===== src/rtl/ahb_slave_interface.sv =====
// ahb_slave_interface
//
// Upstream stage of the AHB-to-APB bridge, between the AHB master and the
// APB FSM controller.
//  - Qualifies AHB transfers into a single-cycle `valid` (zero latency).
//  - Decodes the target APB peripheral into one-hot `tempselx`.
//  - Pipelines address, write data and direction two deep so the
//    controller can run back-to-back writes.
//  - Generates the two-cycle AHB ERROR response for unmapped addresses.
//  - Passes `Prdata` straight through as `Hrdata`.
//
// Parameters:
//   BASE_ADDR   start of the APB window
//   REGION_LOG2 log2 of the byte size of each of the 3 peripheral regions
//
// Ports:
//   Hclk, Hreset          clock, asynchronous active-high reset
//   Hwrite, Hreadyin      AHB direction, AHB bus ready
//   Htrans[1:0]           AHB transfer type (IDLE/BUSY/NONSEQ/SEQ)
//   Haddr, Hwdata, Prdata AHB address, AHB write data, APB read data
//   valid                 qualified transfer to the mapped window
//   Haddr1/2, Hwdata1/2   address/data delayed 1/2 accepted cycles
//   Hwritereg             Hwrite delayed 1 accepted cycle
//   tempselx[2:0]         one-hot peripheral select
//   Hrdata                read data to AHB
//   Hresp[1:0]            AHB response (00 OKAY, 01 ERROR)
//   Hready_err            0 during the first ERROR cycle, else 1
//
// Optional feature, enabled by defining AHB_XFER_CNT_EN:
//   cnt_clr               synchronous clear of the transfer counter
//   xfer_count[15:0]      count of cycles with valid = 1 (wrapping)

module ahb_slave_interface #(
    parameter logic [31:0] BASE_ADDR   = 32'h8000_0000,
    parameter int          REGION_LOG2 = 26
) (
    input  logic        Hclk,
    input  logic        Hreset,
    input  logic        Hwrite,
    input  logic        Hreadyin,
    input  logic [1:0]  Htrans,
    input  logic [31:0] Haddr,
    input  logic [31:0] Hwdata,
    input  logic [31:0] Prdata,
`ifdef AHB_XFER_CNT_EN
    input  logic        cnt_clr,
    output logic [15:0] xfer_count,
`endif
    output logic        valid,
    output logic [31:0] Haddr1,
    output logic [31:0] Haddr2,
    output logic [31:0] Hwdata1,
    output logic [31:0] Hwdata2,
    output logic        Hwritereg,
    output logic [2:0]  tempselx,
    output logic [31:0] Hrdata,
    output logic [1:0]  Hresp,
    output logic        Hready_err
);

    typedef enum logic [1:0] {
        ERR_IDLE = 2'b00,
        ERR1     = 2'b01,
        ERR2     = 2'b10
    } err_state_t;

    localparam logic [1:0] TRANS_NONSEQ = 2'b10;
    localparam logic [1:0] TRANS_SEQ    = 2'b11;

    // Region bounds carried at 33 bits so a large REGION_LOG2 cannot overflow.
    localparam logic [32:0] REGION_END1 = 33'd1 << REGION_LOG2;
    localparam logic [32:0] REGION_END2 = REGION_END1 << 1;
    localparam logic [32:0] REGION_END3 = REGION_END2 + REGION_END1;

    err_state_t  state, state_nxt;
    logic [32:0] off;
    logic        mapped;
    logic        act;

    // ---------------- region decode ----------------
    // The offset is only trusted when Haddr >= BASE_ADDR; below the window
    // the subtraction wraps and must not be mistaken for a small offset.
    always_comb begin
        // NOTE: every signal driven here gets a default first, so no path
        // leaves it unassigned and no latch is inferred.
        off      = {1'b0, Haddr - BASE_ADDR};
        mapped   = (Haddr >= BASE_ADDR) && (off < REGION_END3);
        tempselx = 3'b000;
        if (mapped) begin
            if (off < REGION_END1)      tempselx = 3'b001;
            else if (off < REGION_END2) tempselx = 3'b010;
            else                        tempselx = 3'b100;
        end
    end

    assign act    = Hreadyin && ((Htrans == TRANS_NONSEQ) || (Htrans == TRANS_SEQ));
    assign valid  = act && mapped;
    assign Hrdata = Prdata;

    // ---------------- address/data pipeline ----------------
    // Holds while Hreadyin is low so a wait-stated transfer stays stable.
    always_ff @(posedge Hclk or posedge Hreset) begin
        // NOTE: state registers use non-blocking assignments so every
        // register samples the pre-edge value of its source (Haddr2 takes
        // the old Haddr1, not the one written in the same edge).
        if (Hreset) begin
            Haddr1    <= '0;
            Haddr2    <= '0;
            Hwdata1   <= '0;
            Hwdata2   <= '0;
            Hwritereg <= 1'b0;
        end else if (Hreadyin) begin
            Haddr1    <= Haddr;
            Haddr2    <= Haddr1;
            Hwdata1   <= Hwdata;
            Hwdata2   <= Hwdata1;
            Hwritereg <= Hwrite;
        end
    end

    // ---------------- error response FSM ----------------
    always_ff @(posedge Hclk or posedge Hreset) begin
        if (Hreset) state <= ERR_IDLE;
        else        state <= state_nxt;
    end

    // A bad address seen during ERR1 is not re-armed: the master cannot
    // issue a new address phase while Hready_err holds the bus low.
    always_comb begin
        state_nxt  = state;
        Hresp      = 2'b00;
        Hready_err = 1'b1;
        case (state)
            ERR_IDLE: begin
                if (act && !mapped) state_nxt = ERR1;
            end
            ERR1: begin
                Hresp      = 2'b01;
                Hready_err = 1'b0;
                state_nxt  = ERR2;
            end
            ERR2: begin
                Hresp     = 2'b01;
                state_nxt = (act && !mapped) ? ERR1 : ERR_IDLE;
            end
            default: state_nxt = ERR_IDLE;
        endcase
    end

`ifdef AHB_XFER_CNT_EN
    // ---------------- optional transfer counter ----------------
    always_ff @(posedge Hclk or posedge Hreset) begin
        if (Hreset)       xfer_count <= '0;
        else if (cnt_clr) xfer_count <= '0;
        else if (valid)   xfer_count <= xfer_count + 16'd1;
    end
`endif

endmodule


===== config.mk =====
export PLATFORM = asap7
export DESIGN_NAME = ahb_slave_interface
export DESIGN_NICKNAME = d
export VERILOG_FILES = /design/src/rtl/ahb_slave_interface.sv
export SDC_FILE = /design/constraint.sdc
export NUM_CORES = 1
export LEC_CHECK = 0
export BUFFER_PORTS_ARGS = -buffer_cell BUFx2_ASAP7_75t_R
export CORE_MARGIN = 1.2
export CORE_UTILIZATION = 55
export CORNER = BC
export DETAILED_ROUTE_END_ITERATION = 16
export PLACE_DENSITY_LB_ADDON = 0.08
export SLEW_MARGIN = 20
export SYNTH_ARGS = -nofsm -noshare
export SYNTH_HDL_FRONTEND = slang
export SYNTH_SLANG_ARGS = --single-unit
export TNS_END_PERCENT = 5

===== constraint.sdc =====
# times in ps, capacitances in fF
create_clock -name Hclk -period 500 [get_ports Hclk]
set_input_delay 50 -clock Hclk [delete_from_list [all_inputs] [get_ports Hclk]]
set_output_delay 50 -clock Hclk [all_outputs]
set_load 0.5 [all_outputs]

==> results of run 1 <==
==> per-layer routing <==
layer | vias up | global-route usage | routed length [um] | share of wire
M1 | 2332 | - | - | -
M2 | 3150 | 0.195 | 587 | 0.34
M3 | 422 | 0.181 | 820 | 0.47
M4 | 174 | 0.0476 | 216 | 0.12
M5 | 4 | 0.0449 | 123 | 0.070
M6 | 0 | 0.000277 | 0 | 0
M7 | - | 0 | 0 | 0
==> report_power, final <==
group          total [mW]  switching (mW)  leakage, nW  internal, mW
logic               0.198          0.0963         33.7         0.102
registers           0.408          0.0204         16.1         0.387
clock network       0.446           0.156         5.14         0.290
==> final cells by class <==
class	instances	share of cell area
timing repair buffer	210	0.140
multi-input combinational	269	0.225
sequential	131	0.436
inverter	197	0.0759
tie	132	0.0507
tap	92	0.0236
clock inverter	5	0.00346
clock buffer	27	0.0453
==> how the worst max path moves through the flow <==
stage          cells past startpoint  slack (ps)     endpoint     start
4_1_cts                            3         286        valid  Hreadyin
2_1_floorplan                      1         206    Haddr1[0]    Hreset
6_report                           4         274   Haddr1[26]  Hreadyin
3_3_place_gp                       4         251  Hwdata2[30]  Hreadyin
5_1_grt                            4         283   Haddr2[26]  Hreadyin
3_5_place_dp                       4         249  Hwdata2[24]  Hreadyin
==> metrics by stage <==
stage | hold slack [ps] | power (mW) | setup WS (ps)
after floorplan | 45.1 | 0.550 | 206
after detailed placement | 46.7 | 0.612 | 249
final | 7.94 | 1.05 | 274
after global placement | 46.1 | 0.607 | 251
after global routing | 5.85 | 1.08 | 283
after CTS | 1.10 | 1.06 | 286
==> flip-flops by register name (all words and copies together), names as in the netlist <==
name,count
state,2
Hwdata2,32
Haddr2,32
Hwritereg,1
Haddr1,32
Hwdata1,32
==> layout by cell type (no fill, tap or decap), types with 2 or more instances in the layout <==
cell,n
NOR2x1,3
BUFx16f,2
BUFx2,206
INVx3,4
OA21x2,129
DFFASRHQNx1,131
INVx1,196
TIEHIx1,131
INVx4,2
BUFx12,6
NAND2x1,131
BUFx3,3
BUFx10,16
==> worst max-delay path: stages <==
cell and delay, ps:
BUFx5 39, BUFx6f 55, NAND2x1 23, OA21x2 18
==> repair_timing <==
action,CTS,global route
hold buffers,0,1
endpoints found under the hold margin,0,1
setup buffers,0,0
==> logic make-up (layout without fill, tap and decap cells) <==
logic type,Yosys count,count (layout),share of synthesized area
buffers and inverters,259,439,0.158
and+or+nand+nor,139,139,0.137
DFF,131,131,0.555
AOI/OAI and AO/OA,129,129,0.147
other,2,132,0.000978
xor gates and xnor gates,1,1,0.00179
==> flow_summary.toml, run 1 <==
[layout]
final_layout_size_suffix_gt1_frac = 0.385
antenna_cells = 0
final-instance-count-excl-fill = 1063
stdcell_area_um2 = 114
seq_area_um2 = 49.7
fillerInstances = 843
multi_input_area_um2 = 25.6
fin_util = 0.723
nets = 1060
area_growth_pct = 27.3

[sta]
worst_clock_skew_ps = 2.80
slew_headroom = 0.262
hold_viol = 0
max_freq_mhz = 4430
worst_slew_pin_slew_ps = 236
rsz0062_at_grt = "no"
finalSetupTns_ps = 0
period_needed_ps = 226
report.final.slew_viol_count = 0
setup_viol = 0
fin_crit_sh = 0.452

[grt]
grt_pass1_vias = 5857
grt-ovfl-total = 0
grt_pass1_wl_mm = 2.78
grt_max_degree = 117
grt_usage = 0.0945

[floorplanning]
start_util = 0.568
rows = 46
coreArea_um2 = 158
fp.dieH_um = 15.2
dieArea_um2 = 230
pin_count = 270
die_x_um = 15.2

[logic_synthesis]
yosysMostFrequentCell = "INVx1"
ys_top_cells_by_area = "DFFASRHQNx1 (56%), OA21x2 (15%), NAND2x1 (13%)"
ys_types = 17
synth-seq-area-share = 0.555
async_flop_share = 1.00
avgSynthCellArea_um2 = 0.135
yosys.area.top_type = "DFFASRHQNx1"
synth_top_area_frac = 0.555
netlist_area_um2 = 89.5
ys_ff_latch = 131
synth_commonest_cells = "INVx1 (197), DFFASRHQNx1 (131), NAND2x1 (131)"
synth_cells = 661
synth_flop_cell = "DFFASRHQNx1"
yosysWarningCount = 1

[pwr]
vdd_drop_max_mv = 2.99
leakage_nw = 54.9
powerDensity_nw_per_um2 = 9230

[placed_design]
dp_hpwl_mm = 1.33
place_congestion = 0.567
dpl.cell_count = 1030
port_buffers = 203
postPlaceCellArea_um2 = 108

[routing]
dr_total_vias = 6082
postRouteAntennaNets = 0
first_pass_iters = 4
vias_per_cell = 5.72
initialDrtViolationCount = 87
wirelength_mm = 1.75
wire_per_inst_um = 1.64
drc = 0

[worst_hold_path]
min-delay-path-class = "in -> reg"
hp-start = "Hwrite"
hold_path_depth = 4
holdPathEnd = "Hwritereg"

[worst_setup_path]
setup.worst_path.class = "in -> reg"
cp.arrival_ps = 268
rrSetupSlack_ps = 409
start_kind = "primary input"
critPathCaptureType = "flip-flop"
required_ps = 542
r2r_end = "state[1]"
reg2reg_from = "state[0]"
reg2reg_depth = 3
crit_fanout = 116

[cts]
clk_pin_slew_ps = 12
root_buffer = "BUFx4"
cts.sinks = 131
cts_tree = "done"
clockBufferDepth = 2
cts-htree-levels = 4
insertion_delay_ps = 61
ctsResizeCount = 0
cts_buffers = 17

[outcome]
outcome = "finished clean"

[job]
maxCapViolations = 0
(Power assumes the default switching activity.)
==> run 2, diff against run 1 <==
--- a/config.mk
+++ b/config.mk
@@ -7,7 +7,7 @@
 export LEC_CHECK = 0
 export BUFFER_PORTS_ARGS = -buffer_cell BUFx2_ASAP7_75t_R
 export CORE_MARGIN = 1.2
-export CORE_UTILIZATION = 55
+export CORE_UTILIZATION = 51
 export CORNER = BC
 export DETAILED_ROUTE_END_ITERATION = 16
 export PLACE_DENSITY_LB_ADDON = 0.08
==> constraint.sdc (replaced) <==
# times in ps, capacitances in fF
create_clock -name Hclk -period 225 [get_ports Hclk]
set_input_delay 22.5 -clock Hclk [delete_from_list [all_inputs] [get_ports Hclk]]
set_output_delay 22.5 -clock Hclk [all_outputs]
set_load 0.5 [all_outputs]
==> run 2 against run 1 <==
  * Clock power increased by 110%
  * Critical path depth decreased by 2
  * Sequential share of layout area fell by 3.6 points
  * Clock skew increased by 0.59 ps
  * Largest power group unchanged
  * Register-to-register slack got worse by 280 ps
  * Largest cell class unchanged
  * Hold slack worse by 3.3 ps
  * First-iteration DRC count rose by 45%
  * Cell count grew 14%
  * Non-clock buffer count increased by 141
  * Combinational power grew 150%
  * Global-route usage about the same
==> flow_summary.toml, run 2 (synthesized netlist as in run 1, its figures left out) <==
[cts]
cts_buffers = 17
cts_setup_buffers = 0
cts-htree-levels = 4
insertion_delay_ps = 61
clk_pin_slew_ps = 11
clockBufferDepth = 2
ctsResizeCount = 0
cts.sinks = 131
root_buffer = "BUFx4"
cts_tree = "done"

[placed_design]
port_buffers = 203
dpl.cell_count = 1042
place_congestion = 0.562
dp_hpwl_mm = 1.35

[sta]
period_needed_ps = 175
rsz0062_at_grt = "no"
hold_viol = 0
finalSetupTns_ps = 0
report.final.slew_viol_count = 0
worst_clock_skew_ps = 3.39
fin_crit_sh = 0.776
max_freq_mhz = 5730
setup_viol = 0
worst_slew_pin_slew_ps = 118
slew_headroom = 0.632
whs_ps = 4.66

[grt]
grt-ovfl-total = 0
grt_pass1_vias = 6434
grt_pass1_wl_mm = 3.04
grt_usage = 0.0949
grt_max_degree = 59

[job]
maxCapViolations = 0

[floorplanning]
coreArea_um2 = 171
pin_count = 270
start_util = 0.524
die_x_um = 15.6
rows = 48
dieArea_um2 = 245
fp.dieH_um = 15.6

[layout]
final_common_cell = "BUFx2"
final_layout_size_suffix_gt1_frac = 0.463
area_growth_pct = 38.7
antenna_cells = 0
final_cell_mix = "BUFx2 (337), INVx1 (196), DFFASRHQNx1 (131), TIEHIx1 (131), NAND2x1 (131)"
final-instance-count-excl-fill = 1207
nets = 1201

[outcome]
outcome = "finished clean"

[worst_setup_path]
cp.arrival_ps = 152
critPathCaptureType = "output pin"
max_stage_delay_ps = 50
crit_fanout = 3
cpMaxStageDelayCell = "DFFASRHQNx1"
worstPathCellList = "XOR2x2, BUFx2"
start_kind = "flip-flop"
required_ps = 203
setup.worst_path.class = "reg -> out"

[routing]
first_pass_iters = 4
vias_per_cell = 5.63
dr_total_vias = 6790
drc = 0
postRouteAntennaNets = 0
wirelength_mm = 1.89
wire_per_inst_um = 1.56
initialDrtViolationCount = 126

[worst_hold_path]
min-delay-path-class = "in -> reg"

[pwr]
leakage_nw = 60.8
vdd_drop_max_mv = 7.19
powerDensity_nw_per_um2 = 18800
-- run 2: changes by cell type in the layout (fill, tap and decap cells not counted) --
cell | before | now
BUFx2 | 206 | 337
BUFx6f | 1 | 10
BUFx12 | 6 | 2
BUFx8 | 1 | 4
BUFx16f | 2 | 0
INVx3 | 4 | 6
BUFx3 | 3 | 4
-- run 2: area by class of cell --
| type | count | area (um2) |
|---|---|---|
| Clock inverter | 7 | 0.539 |
| Timing Repair Buffer | 351 | 26.4 |
| Clock buffer | 24 | 4.61 |
| Tie cell | 132 | 5.77 |
| Multi-Input combinational cell | 269 | 25.6 |
| Sequential cell | 131 | 49.7 |
| Fill cell | 868 | 46.7 |
| Inverter | 197 | 8.65 |
| Tap cell | 96 | 2.80 |
-- run 2: metrics by stage --
stage	area, um2	util	total power, mW	setup WS [ps]
floorplan	95.2	-	1.22	85.7
global placement	109	0.639	1.36	68.1
detailed placement	109	0.639	1.36	67.1
CTS	124	0.726	2.34	49.1
global route	124	0.727	2.40	45.2
finish	124	0.727	2.33	50.4
-- run 2: power breakdown --
part	switching [mW]	total (mW)	internal, mW
sequential	0.0453	0.906	0.860
combinational	0.229	0.493	0.264
clock	0.351	0.929	0.578
total	0.625	2.33	1.70
-- run 2: path summary, 6_finish.rpt --
kind / start / to / slack (ps) / cells after the start
worst max-delay path: state[0] / Hresp[0] / 50 / 2
worst min-delay path: Haddr[9] / Haddr1[9] / 5 / 6
worst max register to register: state[0] / state[0] / 129 / 3
worst min register to register: Hwdata1[4] / Hwdata2[4] / 43 / 2
max in group asynchronous: Hreset / Haddr1[13] / 140 / 5
min in group asynchronous: Hreset / state[1] / 9 / 4
-- run 2: repair_timing --
action | in CTS | in global routing
hold buffers | 133 | 1
endpoints found under the setup margin | 0 | 0
hold endpoints to repair | 111 | 1
-- run 2: worst max-delay path, delay by kind of cell, from the launching register on --
family                    cells  cell delay, ps
DFF                           1              50
xor gates and xnor gates      1              29
buffers and inverters         1              12
-- run 2: routing by layer --
layer / wire length [um] / up-vias / part of all wire / global-route usage
M7: 0 / - / 0 / 0
M6: 0 / 0 / 0 / 0.000516
M5: 100 / 6 / 0.053 / 0.0364
M4: 208 / 160 / 0.11 / 0.0420
M3: 910 / 430 / 0.48 / 0.188
M2: 665 / 3581 / 0.35 / 0.201
M1: - / 2613 / - / -
==> run 3, diff against run 2 <==
==> constraint.sdc (replaced) <==
# times in ps, capacitances in fF
create_clock -name Hclk -period 175 [get_ports Hclk]
set_input_delay 17.5 -clock Hclk [delete_from_list [all_inputs] [get_ports Hclk]]
set_output_delay 17.5 -clock Hclk [all_outputs]
set_load 0.5 [all_outputs]
==> run 3 against run 2 <==
  * Via count up 7.0%
  * Sequential cell count unchanged
  * Register-to-register slack worse by 74 ps
  * Critical path depth unchanged
  * Sequential power up 28%
  * First-iteration DRC count up 4.0%
  * Largest power group unchanged
  * Worst setup slack worse by 43 ps
  * Sequential share of layout area down 1.7 points
  * Non-clock buffer count up 72
  * Routed wire length up 9.3%
  * Combinational power up 37%
==> flow_summary.toml, run 3 (synthesized netlist as in run 1, its figures left out) <==
[worst_setup_path]
crit_end = "Hresp[0]"
max_stage_delay_ps = 48
setup.worst_path.class = "reg -> out"
cpMaxStageDelayCell = "DFFASRHQNx1"
worstPathCellList = "XOR2x2, BUFx2"
crit_fanout = 3
reg2reg_depth = 5
reg2reg_from = "state[0]"
start_kind = "flip-flop"
rrSetupSlack_ps = 55
r2r_end = "state[0]"
critPathCaptureType = "output pin"
required_ps = 158
cp.arrival_ps = 150
crit_start = "state[0]"

[grt]
grt_usage = 0.103
grt_pass1_vias = 7132
grt_max_degree = 38
grt_pass1_wl_mm = 3.27
grt-ovfl-total = 0

[sta]
fin_ws_ps = 7.72
setup_viol = 0
finalSetupTns_ps = 0
max_freq_mhz = 5980
period_needed_ps = 167
hold_viol = 0
fin_crit_sh = 0.956
worst_slew_pin_slew_ps = 89.1
worst_clock_skew_ps = 3.83
rsz0062_at_grt = "no"
report.final.slew_viol_count = 0
slew_headroom = 0.722

[routing]
first_pass_iters = 6
wl_m3_mm = 1.03
initialDrtViolationCount = 131
dr_total_vias = 7265
wire_per_inst_um = 1.61
routedLengthm2_um = 694
m4WireLength_um = 229
postRouteAntennaNets = 0
vias_per_cell = 5.68
wirelength_mm = 2.06
drc = 0

[floorplanning]
dieArea_um2 = 245
fp.dieH_um = 15.6
pin_count = 270
die_x_um = 15.6
rows = 48
start_util = 0.524
coreArea_um2 = 171

[cts]
root_buffer = "BUFx4"
cts.sinks = 131
clockBufferDepth = 2
ctsResizeCount = 0
cts_buffers = 17
insertion_delay_ps = 61
clk_pin_slew_ps = 12
cts-htree-levels = 4
cts_tree = "done"

[pwr]
leakage_nw = 64.2
vdd_drop_max_mv = 9.19
powerDensity_nw_per_um2 = 23500

[layout]
fin_util = 0.758
stdcell_area_um2 = 129
nets = 1273
final_layout_size_suffix_gt1_frac = 0.496
final_common_cell = "BUFx2"
final_cell_mix = "BUFx2 (405), INVx1 (196), DFFASRHQNx1 (131), TIEHIx1 (131), NAND2x1 (131)"
area_growth_pct = 44.6
antenna_cells = 0

[placed_design]
dp_hpwl_mm = 1.39
port_buffers = 203
postPlaceCellArea_um2 = 109
place_congestion = 0.556
place_ws_ps = 37.1

[outcome]
outcome = "finished clean"

[job]
maxCapViolations = 0

[worst_hold_path]
min-delay-path-class = "in -> reg"
[run 3: cell types whose count changed in the layout (fill, tap and decap cells not counted), sizes merged]
cell  before  now
BUF      375  445
INV      204  207
[run 3: layout make-up]
cell class                      instances  area (um2)
Clock buffer                           22        4.32
Clock inverter                         10       0.860
Fill cell                             832        41.4
Inverter                              197        8.65
Multi-Input combinational cell        269        25.6
Sequential cell                       131        49.7
Tap cell                               96        2.80
Tie cell                              132        5.77
Timing Repair Buffer                  423        31.7
[run 3: worst min path at each step]
| stage | cells after the start | end | from |
|---|---|---|---|
| floorplan | 2 | state[0] | Htrans[1] |
| global placement | 0 | Hrdata[10] | Prdata[10] |
| detailed placement | 0 | Hrdata[10] | Prdata[10] |
| CTS | 6 | Haddr1[22] | Haddr[22] |
| global route | 6 | Haddr1[22] | Haddr[22] |
| finish | 6 | Haddr1[22] | Haddr[22] |
[run 3: timing repair]
item                       CTS  global route
setup buffers                0             1
setup endpoints to repair    0             1
hold endpoints to repair   100             2
hold buffers               200             2
[run 3: report_power, final]
part | switching (mW) | internal, mW
Combinational | 0.309 | 0.367
Clock | 0.479 | 0.719
Sequential | 0.0587 | 1.11
[run 3: metrics by stage]
stage | cells | total power, mW | hold WS, ps
CTS | 1277 | 3.05 | 0.0430
global placement | 1045 | 1.74 | 35.0
detailed placement | 1045 | 1.75 | 35.0
floorplan | 791 | 1.57 | 24.0
finish | 1280 | 3.04 | 2.43
global route | 1280 | 3.13 | 0.406
[run 3: critical path: cells and delay by family, from the launching register on]
| family | cells | cell delay, ps |
|---|---|---|
| flip-flops | 1 | 48 |
| XOR/XNOR | 1 | 28 |
| buffers and inverters | 1 | 12 |
[run 3: metal layers]
metal  vias to the layer above  track usage  share of wire
M1                        2758            -              -
M2                        3841        0.207           0.34
M3                         504        0.215           0.50
M4                         158       0.0436           0.11
M5                           4       0.0394          0.053
M6                           0     0.000516              0
M7                           -            0              0
